`config.mk`:
```
export PLATFORM = ihp-sg13g2
export DESIGN_NAME = lpif_asym_link_sync
export DESIGN_NICKNAME = d
export VERILOG_FILES = /design/src/rtl/lpif_sync_pkg.sv /design/src/rtl/lpif_stb_monitor.sv /design/src/rtl/lpif_asym_link_sync.sv
export SDC_FILE = /design/constraint.sdc
export NUM_CORES = 1
export LEC_CHECK = 0
export ABC_AREA = 0
export BUFFER_PORTS_ARGS = -buffer_cell sg13g2_buf_2
export CORE_MARGIN = 30
export CORE_UTILIZATION = 25
export DETAILED_ROUTE_END_ITERATION = 8
export HOLD_SLACK_MARGIN = 0.12
export SYNTH_ARGS = -nofsm -noshare
export SYNTH_HDL_FRONTEND = slang
export SYNTH_SLANG_ARGS = --single-unit
```
`constraint.sdc`:
```
create_clock -name clk_wr -period 2.8 [get_ports clk_wr]
set_input_delay 0 -clock clk_wr [delete_from_list [all_inputs] [get_ports clk_wr]]
set_output_delay 0 -clock clk_wr [all_outputs]
set_load 0.02 [all_outputs]
```
`src/rtl/lpif_sync_pkg.sv`:
```
// Shared types and helpers for the LPIF-over-AIB asymmetric link-sync controller.
// The TX state encoding is also visible on the sync_state debug output.
package lpif_sync_pkg;

  localparam int CNT_W   = 16;
  localparam int RATIO_W = 3;

  typedef enum logic [2:0] {
    IDLE   = 3'd0,
    DLY_Y  = 3'd1,
    SYNC   = 3'd2,
    ONLINE = 3'd3
  } sync_state_e;

  typedef enum logic [1:0] {
    RATE_FULL    = 2'd0,
    RATE_HALF    = 2'd1,
    RATE_QUARTER = 2'd2,
    RATE_RSVD    = 2'd3
  } rate_e;

  // Words per channel beat group; the reserved code behaves as quarter rate.
  function automatic logic [RATIO_W-1:0] rate_to_ratio(input logic       m_gen2_mode,
                                                       input logic [1:0] rate_mode);
    logic [RATIO_W-1:0] r;
    if (!m_gen2_mode) begin
      r = 3'd1;
    end else begin
      case (rate_e'(rate_mode))
        RATE_FULL: r = 3'd1;
        RATE_HALF: r = 3'd2;
        default:   r = 3'd4;
      endcase
    end
    return r;
  endfunction

endpackage

```
`src/rtl/lpif_stb_monitor.sv`:
```
// Per-channel received-strobe monitor: checks the strobe interval, declares lock
// after LOCK_CNT on-time strobes and flags a sticky error on loss after lock.
module lpif_stb_monitor
  import lpif_sync_pkg::*;
#(
  parameter int STB_PERIOD = 8,
  parameter int LOCK_CNT   = 4
) (
  input  logic               clk_wr,
  input  logic               rst_wr_n,
  input  logic               enable,
  input  logic [RATIO_W-1:0] ratio,
  input  logic               rx_stb,
  output logic               lock,
  output logic               err
);

  localparam int HIT_W = $clog2(LOCK_CNT + 1);

  logic [CNT_W-1:0] expected;
  logic [CNT_W-1:0] int_cnt_q, int_cnt_d;
  logic [HIT_W-1:0] hit_q, hit_d;
  logic             started_q, started_d;
  logic             lock_q, lock_d;
  logic             err_q, err_d;

  assign expected = CNT_W'(STB_PERIOD) * CNT_W'(ratio);

  always_comb begin
    // NOTE: every next-state variable gets its hold value first so no path leaves it unassigned (no latch).
    int_cnt_d = int_cnt_q;
    hit_d     = hit_q;
    started_d = started_q;
    lock_d    = lock_q;
    err_d     = err_q;
    if (!enable) begin
      int_cnt_d = '0;
      hit_d     = '0;
      started_d = 1'b0;
      lock_d    = 1'b0;
      err_d     = 1'b0;
    end else if (!started_q) begin
      if (rx_stb) begin
        started_d = 1'b1;
        int_cnt_d = CNT_W'(1);
      end
    end else if (rx_stb && (int_cnt_q == expected)) begin
      int_cnt_d = CNT_W'(1);
      if (hit_q != HIT_W'(LOCK_CNT)) hit_d = hit_q + HIT_W'(1);
      lock_d = (hit_d == HIT_W'(LOCK_CNT));
    end else if (rx_stb || (int_cnt_q >= expected)) begin
      // An early strobe restarts the interval; a missing one waits for the next strobe to restart.
      hit_d     = '0;
      lock_d    = 1'b0;
      err_d     = err_q | lock_q;
      started_d = rx_stb;
      int_cnt_d = rx_stb ? CNT_W'(1) : '0;
    end else begin
      int_cnt_d = int_cnt_q + CNT_W'(1);
    end
  end

  always_ff @(posedge clk_wr or negedge rst_wr_n) begin
    if (!rst_wr_n) begin
      int_cnt_q <= '0;
      hit_q     <= '0;
      started_q <= 1'b0;
      lock_q    <= 1'b0;
      err_q     <= 1'b0;
    end else begin
      int_cnt_q <= int_cnt_d;
      hit_q     <= hit_d;
      started_q <= started_d;
      lock_q    <= lock_d;
      err_q     <= err_d;
    end
  end

  assign lock = lock_q;
  assign err  = err_q;

endmodule

```
`src/rtl/lpif_asym_link_sync.sv`:
```
// Runtime-configurable link-sync controller: sequences TX/RX online, generates
// marker/strobe userbits for the selected rate and monitors received strobes.
module lpif_asym_link_sync
  import lpif_sync_pkg::*;
#(
  parameter int NUM_CH            = 2,
  parameter int MARKER_WIDTH      = 4,
  parameter int STB_PERIOD        = 8,
  parameter int LOCK_CNT          = 4,
  parameter int PERSISTENT_MARKER = 1,
  parameter int PERSISTENT_STROBE = 1
) (
  input  logic                    clk_wr,
  input  logic                    rst_wr_n,
  input  logic                    tx_online,
  input  logic                    rx_online,
  input  logic [1:0]              rate_mode,
  input  logic                    m_gen2_mode,
  input  logic [15:0]             delay_x_value,
  input  logic [15:0]             delay_y_value,
  input  logic [15:0]             delay_z_value,
  input  logic [MARKER_WIDTH-1:0] tx_mrk_userbit,
  input  logic                    tx_stb_userbit,
  input  logic [NUM_CH-1:0]       rx_stb_in,
  output logic [MARKER_WIDTH-1:0] tx_auto_mrk_userbit,
  output logic                    tx_auto_stb_userbit,
  output logic                    tx_online_delay,
  output logic                    rx_online_delay,
  output logic [NUM_CH-1:0]       rx_lock,
  output logic [NUM_CH-1:0]       rx_stb_err,
  output logic [2:0]              sync_state
);

  sync_state_e              state_q;
  logic [CNT_W-1:0]         cnt_q;
  logic [RATIO_W-1:0]       ratio_q;
  logic [1:0]               beat_q;
  logic [CNT_W-1:0]         group_q;
  logic [MARKER_WIDTH-1:0]  mrk_q;
  logic                     stb_q;
  logic                     tx_od_q;

  logic                     last_beat;
  logic                     last_group;
  logic                     enter_sync;
  logic                     auto_mrk_en;
  logic                     auto_stb_en;
  logic [MARKER_WIDTH-1:0]  auto_mrk;

  assign last_beat   = ({1'b0, beat_q} == (ratio_q - RATIO_W'(1)));
  assign last_group  = (group_q == CNT_W'(STB_PERIOD - 1));
  assign enter_sync  = tx_online && (state_q == DLY_Y) && (cnt_q == '0);
  // Gating with tx_online makes the userbits revert on the same edge the FSM drops to IDLE.
  assign auto_mrk_en = tx_online && ((state_q == SYNC) ||
                       ((state_q == ONLINE) && (PERSISTENT_MARKER != 0)));
  assign auto_stb_en = tx_online && ((state_q == SYNC) ||
                       ((state_q == ONLINE) && (PERSISTENT_STROBE != 0)));

  always_comb begin
    auto_mrk                   = '0;
    auto_mrk[MARKER_WIDTH-1]   = last_beat;
  end

  always_ff @(posedge clk_wr or negedge rst_wr_n) begin
    if (!rst_wr_n) begin
      state_q <= IDLE;
      cnt_q   <= '0;
      ratio_q <= RATIO_W'(1);
      beat_q  <= '0;
      group_q <= '0;
      mrk_q   <= '0;
      stb_q   <= 1'b0;
      tx_od_q <= 1'b0;
    end else begin
      // NOTE: non-blocking assignments so every register samples pre-edge values regardless of order.
      if (!tx_online) begin
        state_q <= IDLE;
        cnt_q   <= '0;
      end else begin
        case (state_q)
          IDLE: begin
            state_q <= DLY_Y;
            cnt_q   <= delay_y_value;
          end
          DLY_Y: begin
            if (cnt_q == '0) begin
              state_q <= SYNC;
              cnt_q   <= delay_z_value;
            end else begin
              cnt_q <= cnt_q - CNT_W'(1);
            end
          end
          SYNC: begin
            if (cnt_q == '0) state_q <= ONLINE;
            else             cnt_q   <= cnt_q - CNT_W'(1);
          end
          ONLINE:  state_q <= ONLINE;
          default: state_q <= IDLE;
        endcase
      end

      // The rate is frozen for the whole sequence once the FSM leaves IDLE.
      if (state_q == IDLE) ratio_q <= rate_to_ratio(m_gen2_mode, rate_mode);

      if ((state_q == IDLE) || enter_sync) begin
        beat_q  <= '0;
        group_q <= '0;
      end else begin
        beat_q <= last_beat ? 2'd0 : beat_q + 2'd1;
        if (last_beat) group_q <= last_group ? '0 : group_q + CNT_W'(1);
      end

      mrk_q   <= auto_mrk_en ? auto_mrk : tx_mrk_userbit;
      stb_q   <= auto_stb_en ? ((beat_q == 2'd0) && (group_q == '0)) : tx_stb_userbit;
      tx_od_q <= tx_online && (state_q == ONLINE);
    end
  end

  logic             rx_online_q;
  logic [CNT_W-1:0] rx_cnt_q, rx_cnt_d;
  logic             rx_od_q, rx_od_d;

  always_comb begin
    rx_cnt_d = rx_cnt_q;
    rx_od_d  = rx_od_q;
    if (!rx_online) begin
      rx_cnt_d = '0;
      rx_od_d  = 1'b0;
    end else if (!rx_online_q) begin
      rx_cnt_d = delay_x_value;
      rx_od_d  = (delay_x_value == '0);
    end else if (!rx_od_q) begin
      if (rx_cnt_q != '0) rx_cnt_d = rx_cnt_q - CNT_W'(1);
      rx_od_d = (rx_cnt_q <= CNT_W'(1));
    end
  end

  always_ff @(posedge clk_wr or negedge rst_wr_n) begin
    if (!rst_wr_n) begin
      rx_online_q <= 1'b0;
      rx_cnt_q    <= '0;
      rx_od_q     <= 1'b0;
    end else begin
      rx_online_q <= rx_online;
      rx_cnt_q    <= rx_cnt_d;
      rx_od_q     <= rx_od_d;
    end
  end

  logic mon_en;
  assign mon_en = rx_od_q && rx_online;

  for (genvar ch = 0; ch < NUM_CH; ch++) begin : g_mon
    lpif_stb_monitor #(
      .STB_PERIOD (STB_PERIOD),
      .LOCK_CNT   (LOCK_CNT)
    ) u_mon (
      .clk_wr   (clk_wr),
      .rst_wr_n (rst_wr_n),
      .enable   (mon_en),
      .ratio    (ratio_q),
      .rx_stb   (rx_stb_in[ch]),
      .lock     (rx_lock[ch]),
      .err      (rx_stb_err[ch])
    );
  end

  assign tx_auto_mrk_userbit = mrk_q;
  assign tx_auto_stb_userbit = stb_q;
  assign tx_online_delay     = tx_od_q;
  assign rx_online_delay     = rx_od_q;
  assign sync_state          = state_q;

endmodule

```
# After elaboration in Yosys (flattened, before gate mapping)
# Cells that the tools add are included.
# totals
regBits	108
out_inout_bits	14
word_cells	168
input_bits	62
# classes
n_reduce_logical	27
n_eq_ne	28
n_mux	78
magnitude_cmp	3
bitwise	2
add_sub_neg	9
# ops
op	count
$mux 16	20
$mux 3	20
$add 16x1->16 const B	3
$logic_not 16->1	3
$pmux 16 s3	1
$eq 16x6->1	2
$ge 16x6->1	2
$mux 1	32
$sub 16x1->16 const B	2
$ne 3x3->1 const B	6
$eq 16x3->1 const B	1
$le 16x1->1 const B	1
$reduce_bool 16->1	1
$ne 3x2->1 const B	4
$pmux 3 s4	1
$reduce_and 2->1	5
$logic_and 1x1->1	8
$ne 2x2->1 const B	4
$add 3x1->3 const B	2
$eq 3x2->1 const B	2
$eq 3x3->1 const B	2
$pmux 3 s2	1
$reduce_and 3->1	2
$logic_not 2->1	2
14 further kinds	20

# Depth between registers and ports, before layout
# Gate-level depths: netlist of run 1.
# depth
ltp_word	9
depth_mapped	9
mapped_depth_nobuf	6

# Modules after synthesis
# Synthesis of run 1 repeated with hierarchy kept, for this count alone.
# hier_totals
cells_unflattened	661
area_unflattened_um2	9819.1
# by_module_without_submodules
mod	cells_per_inst	seq_area_each_um2	area_per_inst_um2	n_inst
lpif_asym_link_sync	495	3086.3	7320.9	1
lpif_stb_monitor at g_mon[1].u_mon	84	587.9	1290.0	1
lpif_stb_monitor at g_mon[0].u_mon	82	587.9	1208.3	1

# Worst setup path after synthesis of run 1
# No wires, ideal clock.
# synth_timing
path_type	register to register
startpoint	reg cnt_q[1]
endpoint	reg cnt_q[14]
synth_period_minus_slack_ns	1.343
slack_ns	1.457
required_time_ns	2.661
arrival_time_ns	1.204
path_buffers	2
path_stages_with_launch	9
setup_ns	0.139
cell_sequence	dfrbpq_1 -> buf_8 -> nor4_2 -> nand4_1 -> buf_1 -> nor3_1 -> a22oi_1 -> mux2_1 -> a221oi_1
# synth_between
elab_chain_cells	4
word_cells_on_any_way	8
cone_classes	add/sub (1); eq/ne (1); mux (4); reduce/logical (2)
# synth_rtl
element	line_no	source
from (decl)	lpif_asym_link_sync.sv:35	logic [CNT_W-1:0] cnt_q;
from (signal assigned)	lpif_asym_link_sync.sv:83	cnt_q <= delay_y_value;
from (signal assigned)	lpif_asym_link_sync.sv:88	cnt_q <= delay_z_value;
from (signal assigned)	lpif_asym_link_sync.sv:90	cnt_q <= cnt_q - CNT_W'(1);
$sub 16x1->16 / $logic_not 16->1 (equally long branches)	--	
$mux 16, on equally long branches	lpif_asym_link_sync.sv:94, lpif_asym_link_sync.sv:86	
$pmux 16 s3	lpif_asym_link_sync.sv:80	case (state_q)
$mux 16	lpif_asym_link_sync.sv:76	if (!tx_online) begin
# Several ways; a longest one is shown, not always the timed one. The select of a mux whose other input is x is not followed.
# A chain may end at the register's enable or synchronous reset.

# Final worst setup path of run 1
# layout_timing
startpoint	reg cnt_q[0]
endpoint	reg cnt_q[14]
# The elaborated chain is that of the path after synthesis.

==> metrics.md, run 1 <==
| Metric | Value |
|---|---|
| Std cell rows | `51` |
| Fmax | `480 MHz` |
| R2r startpoint | `cnt_q[0]` |
| Combinational family with the most area after synthesis | `simple AND/OR/NAND/NOR gates` |
| Worst hold path endpoint | `cnt_q[13]` |
| Initial DRC count | `326` |
| Clock tree buffer depth | `2` |
| Area occupied by multi-input gates | `4550 sq um` |
| Count leader, synth | `dfrbpq_1` |
| Synth top area share | `45.4%` |
| Tapcells | `0` |
| DRC viols | `0` |
| DP Area | `9930 sq um` |
| Synth area leaders | `dfrbpq_1, o21ai_1, nor2_1` |
| Hold_sp | `delay_z_value[13]` |
| Crit path arrival time | `2230 ps` |
| Layout overhead on the synthesized area | `25.3%` |
| Synthesized area | `9380 sq um` |
| Simple-gate share of the synthesized area | `26.3%` |
| Worst Path Required | `2950 ps` |
| Top cells by instance count after synthesis | `dfrbpq_1, o21ai_1, nor2_1, a21oi_1` |
| VDD IR-drop max | `5.24 mV` |
| P_leak | `1.67 uW` |
| Port Buffers | `74` |
| Max-slew violations | `0` |
| Metal4 WL | `498 microns` |
| Synth Flop Type | `dfrbpq_1` |
| Core area | `37300 sq um` |
| CTS tree | `built` |
| Synthesized Nets | `686` |
| Critical path endpoint category | `flop` |
| FF/Latch Area | `4260 sq um` |
| Grt total ovfl | `0` |
| First-pass GRT wire length | `31900 microns` |
| Minimum clock period | `2080 ps` |
| Gpl congestion | `0.527` |
| Total Nets Final | `838` |
| Clk_skew | `7.27 ps` |
| Yosys reg bits | `87` |
| CP max FO | `7` |
| Antenna cells | `0` |
| Via-to-Cell Ratio | `6.14` |
| Drt wl/cell | `26.2 microns` |
| Cells after synthesis | `624` |
| First-pass DRT Iterations | `5` |
| Xor and xnor area share after synthesis | `5.73%` |
| CTS sink cnt | `87` |
| Metal2 wire length | `11000 microns` |
| Rel. slew slack | `82.5%` |
| Netlist cell types | `33` |
| Final hold vios | `0` |
| Hold depth | `6` |
| Number of fill cells | `2467` |
| Placed insts | `694` |
| Syn Area/Cell | `15.0 sq um` |
| RSZ-0062 raised after global routing | `false` |
| Crit path kind | `reg -> reg` |
| Worst Reg-to-Reg Cells | `7` |
| Nature of the critical path startpoint | `flop` |
| Violated checks | `fanout limit` |
| Routed via count | `4808` |
| Largest net degree at the start of global routing | `17` |
| Global Route Usage Sum | `4.23%` |
| CTS Buf Count | `17` |
| Total Wirelength | `20500 microns` |
| Tightest Pin Transition | `438 ps` |
| Post-synth top area cell | `dfrbpq_1` |
| Initial core utilization | `25.2%` |
| Worst skew pair latency | `300 ps` |
| Sequential fraction of the synthesis area | `45.4%` |
| Die area | `64400 sq um` |
| Sum Neg Setup Slack | `0 ps` |
| Clock transition at the registers of the reported paths | `30 ps` |
| H-tree depth | `4` |
| HP Class | `in -> reg` |
| Status | `finished with violations` |
| Max-fanout violation count | `1` |
| Initial antenna violation count | `0` |
| Final Non-Filler Cells | `783` |
| Mux contribution to synthesized area | `0.967%` |
| Io pins | `76` |
| Crit share post-route | `74.3%` |
| Setup slack, reg-to-reg | `720 ps` |
| R2R Path End | `cnt_q[14]` |
| Max-Cap Viols | `0` |
| YS warnings | `1` |
| DR WL Metal3 | `8990 microns` |
| # setup viols final | `0` |
| Pwr Density | `303 nW/um^2` |
| Number of global-route vias before repair | `4935` |
| Number of routed nets with antenna violations | `0` |
| Compound-cell area share of the yosys netlist | `15.5%` |
| # Post-CTS Setup Buffers | `0` |
| Post-DP HPWL | `15700 microns` |
| Die H | `254 microns` |
| Die width | `254 microns` |
| Post-route cell area | `11800 sq um` |
| Root Buffer | `buf_8` |
| Proportion of layout cells with a drive suffix above 1 | `12.6%` |
## cell usage in the layout (no fill, tap or decap), drive strengths merged, types with 5 or more instances in the layout
cell type	instances
a21o	8
a21oi	43
a221oi	7
a22oi	11
and2	26
buf	134
dfrbpq	87
dlygate4sd3	63
inv	32
mux2	5
nand2	42
nand2b	13
nand3	20
nand3b	6
nand4	13
nor2	65
nor2b	23
nor3	21
nor4	27
o21ai	81
or2	9
xnor2	18
xor2	19
## metal layers
layer | track usage (%) | up-vias | share of wire [%]
Metal5 | 0 | - | 0
Metal4 | 0 | 0 | 2.4
Metal3 | 6.92 | 83 | 44
Metal2 | 10.3 | 2184 | 54
Metal1 | - | 2541 | -
## what timing repair did
action	in CTS	in global routing
hold endpoints to repair	74	0
hold buffers	63	0
resized for setup	0	0
## flip-flops by register name (all words and copies together), names as in the netlist, 2 cells and up
signal / cells
g_mon.u_mon.started_q: 2
ratio_q: 3
cnt_q: 16
g_mon.u_mon.hit_q: 6
g_mon.u_mon.err: 2
g_mon.u_mon.int_cnt_q: 12
g_mon.u_mon.lock: 2
tx_auto_mrk_userbit: 4
beat_q: 2
sync_state: 2
group_q: 16
rx_cnt_q: 16
## cells by family (layout without fill, tap and decap cells)
logic type / after synthesis / after routing
multiplexers: 5 / 5
AND/OR/NAND/NOR: 274 / 274
AO/OA/AOI/OAI: 150 / 150
other: 1 / 1
flip-flops: 87 / 87
XOR/XNOR: 37 / 37
buffers and inverters: 70 / 229
## stage by stage
step	utilization, %	worst slack [ps]	hold WS [ps]	power [uW]
3_3_place_gp	26.6	1210	146	2230
3_5_place_dp	26.6	1170	144	2230
4_1_cts	31.5	754	129	3580
6_report	31.5	719	148	3560
5_1_grt	31.5	610	156	3680
2_1_floorplan	-	1460	32.2	2120
## power breakdown
group / switching [uW] / internal [uW]
clock: 395 / 864
sequential: 56.4 / 1780
combinational: 234 / 230
## worst max path at each step
| stage | from | end | slack (ps) | depth (start not counted) |
|---|---|---|---|---|
| 4_1_cts | cnt_q[0] | cnt_q[14] | 750 | 7 |
| 2_1_floorplan | cnt_q[1] | cnt_q[14] | 1460 | 8 |
| 3_5_place_dp | cnt_q[0] | cnt_q[14] | 1170 | 6 |
| 6_report | cnt_q[0] | cnt_q[14] | 720 | 7 |
| 3_3_place_gp | cnt_q[0] | cnt_q[14] | 1210 | 6 |
| 5_1_grt | cnt_q[4] | cnt_q[14] | 610 | 7 |
## area by class of cell
type | instances | area share [%]
timing repair buffer | 180 | 17.1
tie | 1 | 0.0617
inverter | 23 | 1.06
multi-input combinational | 466 | 38.7
sequential | 87 | 36.3
clock buffer | 17 | 6.37
clock inverter | 9 | 0.417
## critical path, stage by stage, from the launching register on
cell           delay (ps)
dfrbpq_1              240
nor4_2                310
nand4_1               390
nor3_1                220
a22oi_1               100
mux2_1                130
dlygate4sd3_1         380
a221oi_1              160
No activity file was read; power rests on OpenSTA's default activity.
==> run 2, diff against run 1 <==
==> constraint.sdc (replaced) <==
create_clock -name clk_wr -period 1.9 [get_ports clk_wr]
set_input_delay 0 -clock clk_wr [delete_from_list [all_inputs] [get_ports clk_wr]]
set_output_delay 0 -clock clk_wr [all_outputs]
set_load 0.02 [all_outputs]
==> run 2 against run 1 <==
Against the previous run: the run still ends with fanout limit unresolved; die area stayed put; via count is 2.3% higher; hold slack worse by 4.5 ps; sequential power is 48% higher; power is 49% higher; critical path depth is 2 higher; cell area is 1.4% higher; global-route usage is 0.11 points higher; flip-flop and latch count stayed put; critical path type unchanged; highest routed layer unchanged.
==> metrics.md, run 2 (synthesis gave the netlist of run 1 again) <==
| Metric | Value |
|---|---|
| Status | `finished with violations` |
| Violated checks | `fanout limit` |
| DR WL Metal3 | `9330 microns` |
| Final Non-Filler Cells | `797` |
| Most common cell after layout, fill and taps aside | `dfrbpq_1` |
| Final hold vios | `0` |
| Metal4 WL | `621 microns` |
| Core Util, Final | `32.0%` |
| P_leak | `1.66 uW` |
| Die width | `254 microns` |
| Metal2 wire length | `10900 microns` |
| Largest registers | `cnt_q (16), group_q (16), rx_cnt_q (16)` |
| Core area | `37300 sq um` |
| Drt wl/cell | `26.2 microns` |
| Proportion of layout cells with a drive suffix above 1 | `13.4%` |
| Clk_skew | `7.86 ps` |
| Largest net degree at the start of global routing | `17` |
| Max-slew violations | `0` |
| First-pass GRT wire length | `32800 microns` |
| Worst Reg-to-Reg Cells | `9` |
| Antenna cells | `0` |
| Port Buffers | `74` |
| Rel. slew slack | `84.9%` |
| Placed insts | `698` |
| DP Area | `9960 sq um` |
| Most frequent cells in the layout | `dfrbpq_1, o21ai_1, buf_2, dlygate4sd3_1, nor2_1` |
| Worst skew pair latency | `300 ps` |
| Crit path arrival time | `1990 ps` |
| Die area | `64400 sq um` |
| Tapcells | `0` |
| Clock tree buffer depth | `2` |
| Number of fill cells | `2455` |
| Post-route cell area | `11900 sq um` |
| Routed via count | `4917` |
| Die H | `254 microns` |
| CP max FO | `8` |
| Minimum clock period | `1800 ps` |
| Pwr Density | `444 nW/um^2` |
| Initial DRC count | `232` |
| Global Route Usage Sum | `4.34%` |
| Worst Path Required | `2080 ps` |
| # setup viols final | `0` |
| VDD IR-drop max | `9.17 mV` |
| DRC viols | `0` |
| Root Buffer | `buf_8` |
| Initial core utilization | `25.2%` |
| First-pass DRT Iterations | `4` |
| Hold depth | `6` |
| Clock transition at the registers of the reported paths | `30 ps` |
| Fmax | `554 MHz` |
| CTS sink cnt | `87` |
| Total Nets Final | `852` |
| Total Wirelength | `20900 microns` |
| Total power | `5300 uW` |
| Via-to-Cell Ratio | `6.17` |
| Std cell rows | `51` |
| Gpl congestion | `0.526` |
| Number of global-route vias before repair | `5121` |
| Critical path cell sequence | `nor4_2 > buf_2 > nand2_2 > buf_1 > o21ai_1 > nor2_1 > xnor2_1 > a221oi_1 > dlygate4sd3_1` |
| Initial antenna violation count | `0` |
| Crit path kind | `reg -> reg` |
| Critical path endpoint category | `flop` |
| Post-Place Setup Slack | `344 ps` |
| Max-Cap Viols | `0` |
| H-tree depth | `4` |
| Tightest Pin Transition | `380 ps` |
| Setup ws final | `95.3 ps` |
| Crit share post-route | `95.0%` |
| Nature of the critical path startpoint | `flop` |
| Grt total ovfl | `0` |
| Slowest-stage cell, CP | `dlygate4sd3_1` |
| Max-fanout violation count | `1` |
| CTS tree | `built` |
| Crit-path max cell delay | `420 ps` |
| HP Class | `in -> reg` |
| CTS Buf Count | `17` |
| Post-DP HPWL | `15600 microns` |
| Layout overhead on the synthesized area | `27.1%` |
| Io pins | `76` |
| Number of routed nets with antenna violations | `0` |
-- run 2: changes by cell type in the layout (fill, tap and decap cells not counted) --
cell	change
nor4_2	+3
dlygate4sd3_1	+2
nand2b_2	+1
nand2b_1	-1
nor4_1	-3
buf_2	+4
buf_1	+8
-- run 2: power breakdown --
group	switching, uW	internal [uW]
Clock	606	1270
Sequential	86.6	2620
Combinational	350	358
-- run 2: layer usage --
metal | part of all wire, % | vias up | global-route usage, %
Metal2 | 52 | 2256 | 10.5
Metal5 | 0 | - | 0
Metal1 | - | 2567 | -
Metal3 | 45 | 94 | 7.01
Metal4 | 3.0 | 0 | 0.193
-- run 2: repair_timing --
| action | CTS | global route |
|---|---|---|
| gates resized for setup | 0 | 4 |
| hold buffers | 65 | 0 |
| hold endpoints to repair | 68 | 0 |
| setup buffers | 0 | 8 |
| setup endpoints to repair | 0 | 9 |
-- run 2: final cells by class --
| class | instances | area (sq um) | share of cell area (%) |
|---|---|---|---|
| Clock inverter | 9 | 49.0 | 0.411 |
| Inverter | 23 | 125 | 1.05 |
| Clock buffer | 17 | 749 | 6.29 |
| Tie cell | 1 | 7.26 | 0.0609 |
| Sequential cell | 87 | 4260 | 35.7 |
| Timing Repair Buffer | 194 | 2140 | 17.9 |
| Multi-Input combinational cell | 466 | 4590 | 38.5 |
-- run 2: final timing paths --
| kind | start | to | slack [ps] |
|---|---|---|---|
| worst min-delay path | delay_z_value[13] | cnt_q[13] | 140 |
| max in group asynchronous | rst_wr_n | g_mon[1].u_mon.err | 1020 |
| worst max-delay path | cnt_q[1] | cnt_q[1] | 100 |
| worst min register to register | g_mon[0].u_mon.err | g_mon[0].u_mon.err | 280 |
| min in group asynchronous | rst_wr_n | tx_auto_stb_userbit | 320 |
| worst max register to register | cnt_q[1] | cnt_q[1] | 100 |
-- run 2: critical path, delay by kind of cell (launching register included) --
family / cells / cell delay, ps
buf+inv: 3 / 720
compound gates: 2 / 320
xor+xnor: 1 / 100
flops: 1 / 230
simple gates: 3 / 310
-- run 2: through the flow --
| stage | hold WS, ps | setup TNS (ps) |
|---|---|---|
| 2_1_floorplan | 32.2 | 0 |
| 6_report | 143 | 0 |
| 5_1_grt | 154 | -20.4 |
| 4_1_cts | 122 | 0 |
| 3_3_place_gp | 164 | 0 |
| 3_5_place_dp | 168 | 0 |
==> run 3, diff against run 2 <==
--- a/config.mk
+++ b/config.mk
@@ -11,6 +11,7 @@
 export CORE_UTILIZATION = 25
 export DETAILED_ROUTE_END_ITERATION = 8
 export HOLD_SLACK_MARGIN = 0.12
+export SETUP_SLACK_MARGIN = 0.5
 export SYNTH_ARGS = -nofsm -noshare
 export SYNTH_HDL_FRONTEND = slang
 export SYNTH_SLANG_ARGS = --single-unit
==> run 3 against run 2 <==
Against the previous run: the run still ends with fanout limit unresolved; setup slack gained 460 ps; first-iteration DRC count shrank 11%; combinational power shrank 2%; die area is the same; clock skew shrank 1.3 ps; critical path depth is the same; power shrank 0.24%; sequential power is essentially flat; non-clock buffer count grew 13; via count grew 1.7%; clock power is essentially flat; critical endpoint is now cnt_q[13]; largest cell class unchanged; largest power group unchanged.
==> metrics.md, run 3 (synthesis gave the netlist of run 1 again) <==
| Metric | Value |
|---|---|
| HP Class | `in -> reg` |
| Gpl congestion | `0.526` |
| Slowest-stage cell, CP | `dfrbpq_1` |
| DRC viols | `0` |
| Sequential power share | `51.2%` |
| Status | `finished with violations` |
| Number of routed nets with antenna violations | `0` |
| Max-slew violations | `0` |
| Setup ws final | `558 ps` |
| Worst skew pair latency | `300 ps` |
| Initial antenna violation count | `0` |
| Clock tree buffer depth | `2` |
| Post-Place Setup Slack | `344 ps` |
| Port Buffers | `74` |
| Largest net degree at the start of global routing | `17` |
| Antenna cells | `0` |
| CP top delay family | `buffers and inverters` |
| Clk_skew | `6.58 ps` |
| Total Wirelength | `21200 microns` |
| Std cell rows | `51` |
| Worst Path Required | `2070 ps` |
| Sum Neg Setup Slack | `0 ps` |
| Die area | `64400 sq um` |
| Nature of the critical path startpoint | `flop` |
| H-tree depth | `4` |
| Crit path arrival time | `1520 ps` |
| Routed via count | `4999` |
| Violated checks | `fanout limit` |
| Switching part of the total | `19.8%` |
| Crit share post-route | `70.6%` |
| P_leak | `1.65 uW` |
| Largest registers | `cnt_q (16), group_q (16), rx_cnt_q (16)` |
| WP buf/inv | `3` |
| CTS sink cnt | `87` |
| First-pass DRT Iterations | `4` |
| Root Buffer | `buf_8` |
| CTS tree | `built` |
| Minimum clock period | `1340 ps` |
| Most frequent cells in the layout | `dfrbpq_1, buf_2, o21ai_1, dlygate4sd3_1, nor2_1` |
| First-pass GRT wire length | `33100 microns` |
| Clock power share | `35.6%` |
| Clock transition at the registers of the reported paths | `30 ps` |
| Global Route Usage Sum | `4.40%` |
| Logic pwr share | `13.2%` |
| Initial DRC count | `207` |
| Via-to-Cell Ratio | `6.17` |
| Drt wl/cell | `26.1 microns` |
| Critical path endpoint category | `flop` |
| Io pins | `76` |
| Fmax | `745 MHz` |
| Crit path kind | `reg -> reg` |
| Max-Cap Viols | `0` |
| P_int | `4240 uW` |
| Tapcells | `0` |
| RSZ-0062 raised after global routing | `true` |
| Total Nets Final | `865` |
| Rel. slew slack | `84.8%` |
| Post-DP HPWL | `15600 microns` |
| Psw | `1050 uW` |
| Pwr Density | `437 nW/um^2` |
| Grt total ovfl | `0` |
| Final hold vios | `0` |
| Critical path cell sequence | `nor4_2 > buf_2 > nand4_1 > buf_2 > buf_2 > o21ai_1 > o21ai_1 > mux2_1 > o21ai_1` |
| Die H | `254 microns` |
| Initial core utilization | `25.2%` |
| Crit-path max cell delay | `210 ps` |
| Max-fanout violation count | `1` |
| VDD IR-drop max | `9.22 mV` |
| # setup viols final | `0` |
| Die width | `254 microns` |
| Worst Hold Slack | `197 ps` |
| Setup slack, reg-to-reg | `560 ps` |
| Total power | `5280 uW` |
| Layout overhead on the synthesized area | `28.8%` |
| CTS Buf Count | `17` |
| Number of global-route vias before repair | `5157` |
| Core area | `37300 sq um` |
| Proportion of layout cells with a drive suffix above 1 | `15.7%` |
| CP max FO | `5` |
| Tightest Pin Transition | `381 ps` |
-- run 3: final timing paths --
path | start | end | cells past startpoint
worst max-delay path | cnt_q[8] | cnt_q[13] | 9
worst min-delay path | delay_z_value[13] | cnt_q[13] | 6
worst max register to register | cnt_q[8] | cnt_q[13] | 9
worst min register to register | g_mon[0].u_mon.err | g_mon[0].u_mon.err | 2
max in group asynchronous | rst_wr_n | cnt_q[5] | 4
min in group asynchronous | rst_wr_n | tx_auto_stb_userbit | 2
-- run 3: final cells by class --
| class | count | area [sq um] |
|---|---|---|
| Multi-Input combinational cell | 466 | 4630 |
| Clock inverter | 9 | 49.0 |
| Sequential cell | 87 | 4270 |
| Tie cell | 1 | 7.26 |
| Inverter | 23 | 125 |
| Fill cell | 2432 | 25200 |
| Clock buffer | 17 | 749 |
| Timing Repair Buffer | 207 | 2260 |
-- run 3: routing by layer --
metal | global-route usage [%] | vias to the layer above | wire, microns
Metal2 | 10.6 | 2290 | 10900
Metal5 | 0 | - | 0
Metal4 | 0.366 | 0 | 891
Metal1 | - | 2596 | -
Metal3 | 7.04 | 113 | 9380
-- run 3: power groups by stage --
stage | Sequential (uW) | Combinational, uW | Clock (uW)
after CTS | 2700 | 665 | 1910
after global routing | 2720 | 769 | 1980
after global placement | 2720 | 568 | 0
final | 2710 | 695 | 1880
after detailed placement | 2720 | 571 | 0
after floorplan | 2700 | 424 | 0
-- run 3: worst reg2reg max path, stage delays in order, from the launching register on --
cell and delay, ps:
dfrbpq_1 210, nor4_2 140, buf_2 130, nand4_1 120, buf_2 120, buf_2 100
o21ai_1 130, o21ai_1 70, mux2_1 120, o21ai_1 70
-- run 3: what timing repair did --
item	in CTS	in global routing
hold buffers	63	0
endpoints found under the hold margin	68	0
resized for setup	4	19
setup buffers	10	13
pin swaps	5	14
endpoints found under the setup margin	40	49
-- run 3: per-stage QoR --
step / area, sq um / cells / utilization, %
6_report: 12100 / 810 / 32.4
5_1_grt: 12100 / 810 / 32.4
4_1_cts: 11900 / 797 / 31.9
3_5_place_dp: 9960 / 698 / 26.7
3_3_place_gp: 9960 / 698 / 26.7
2_1_floorplan: 9380 / 624 / -
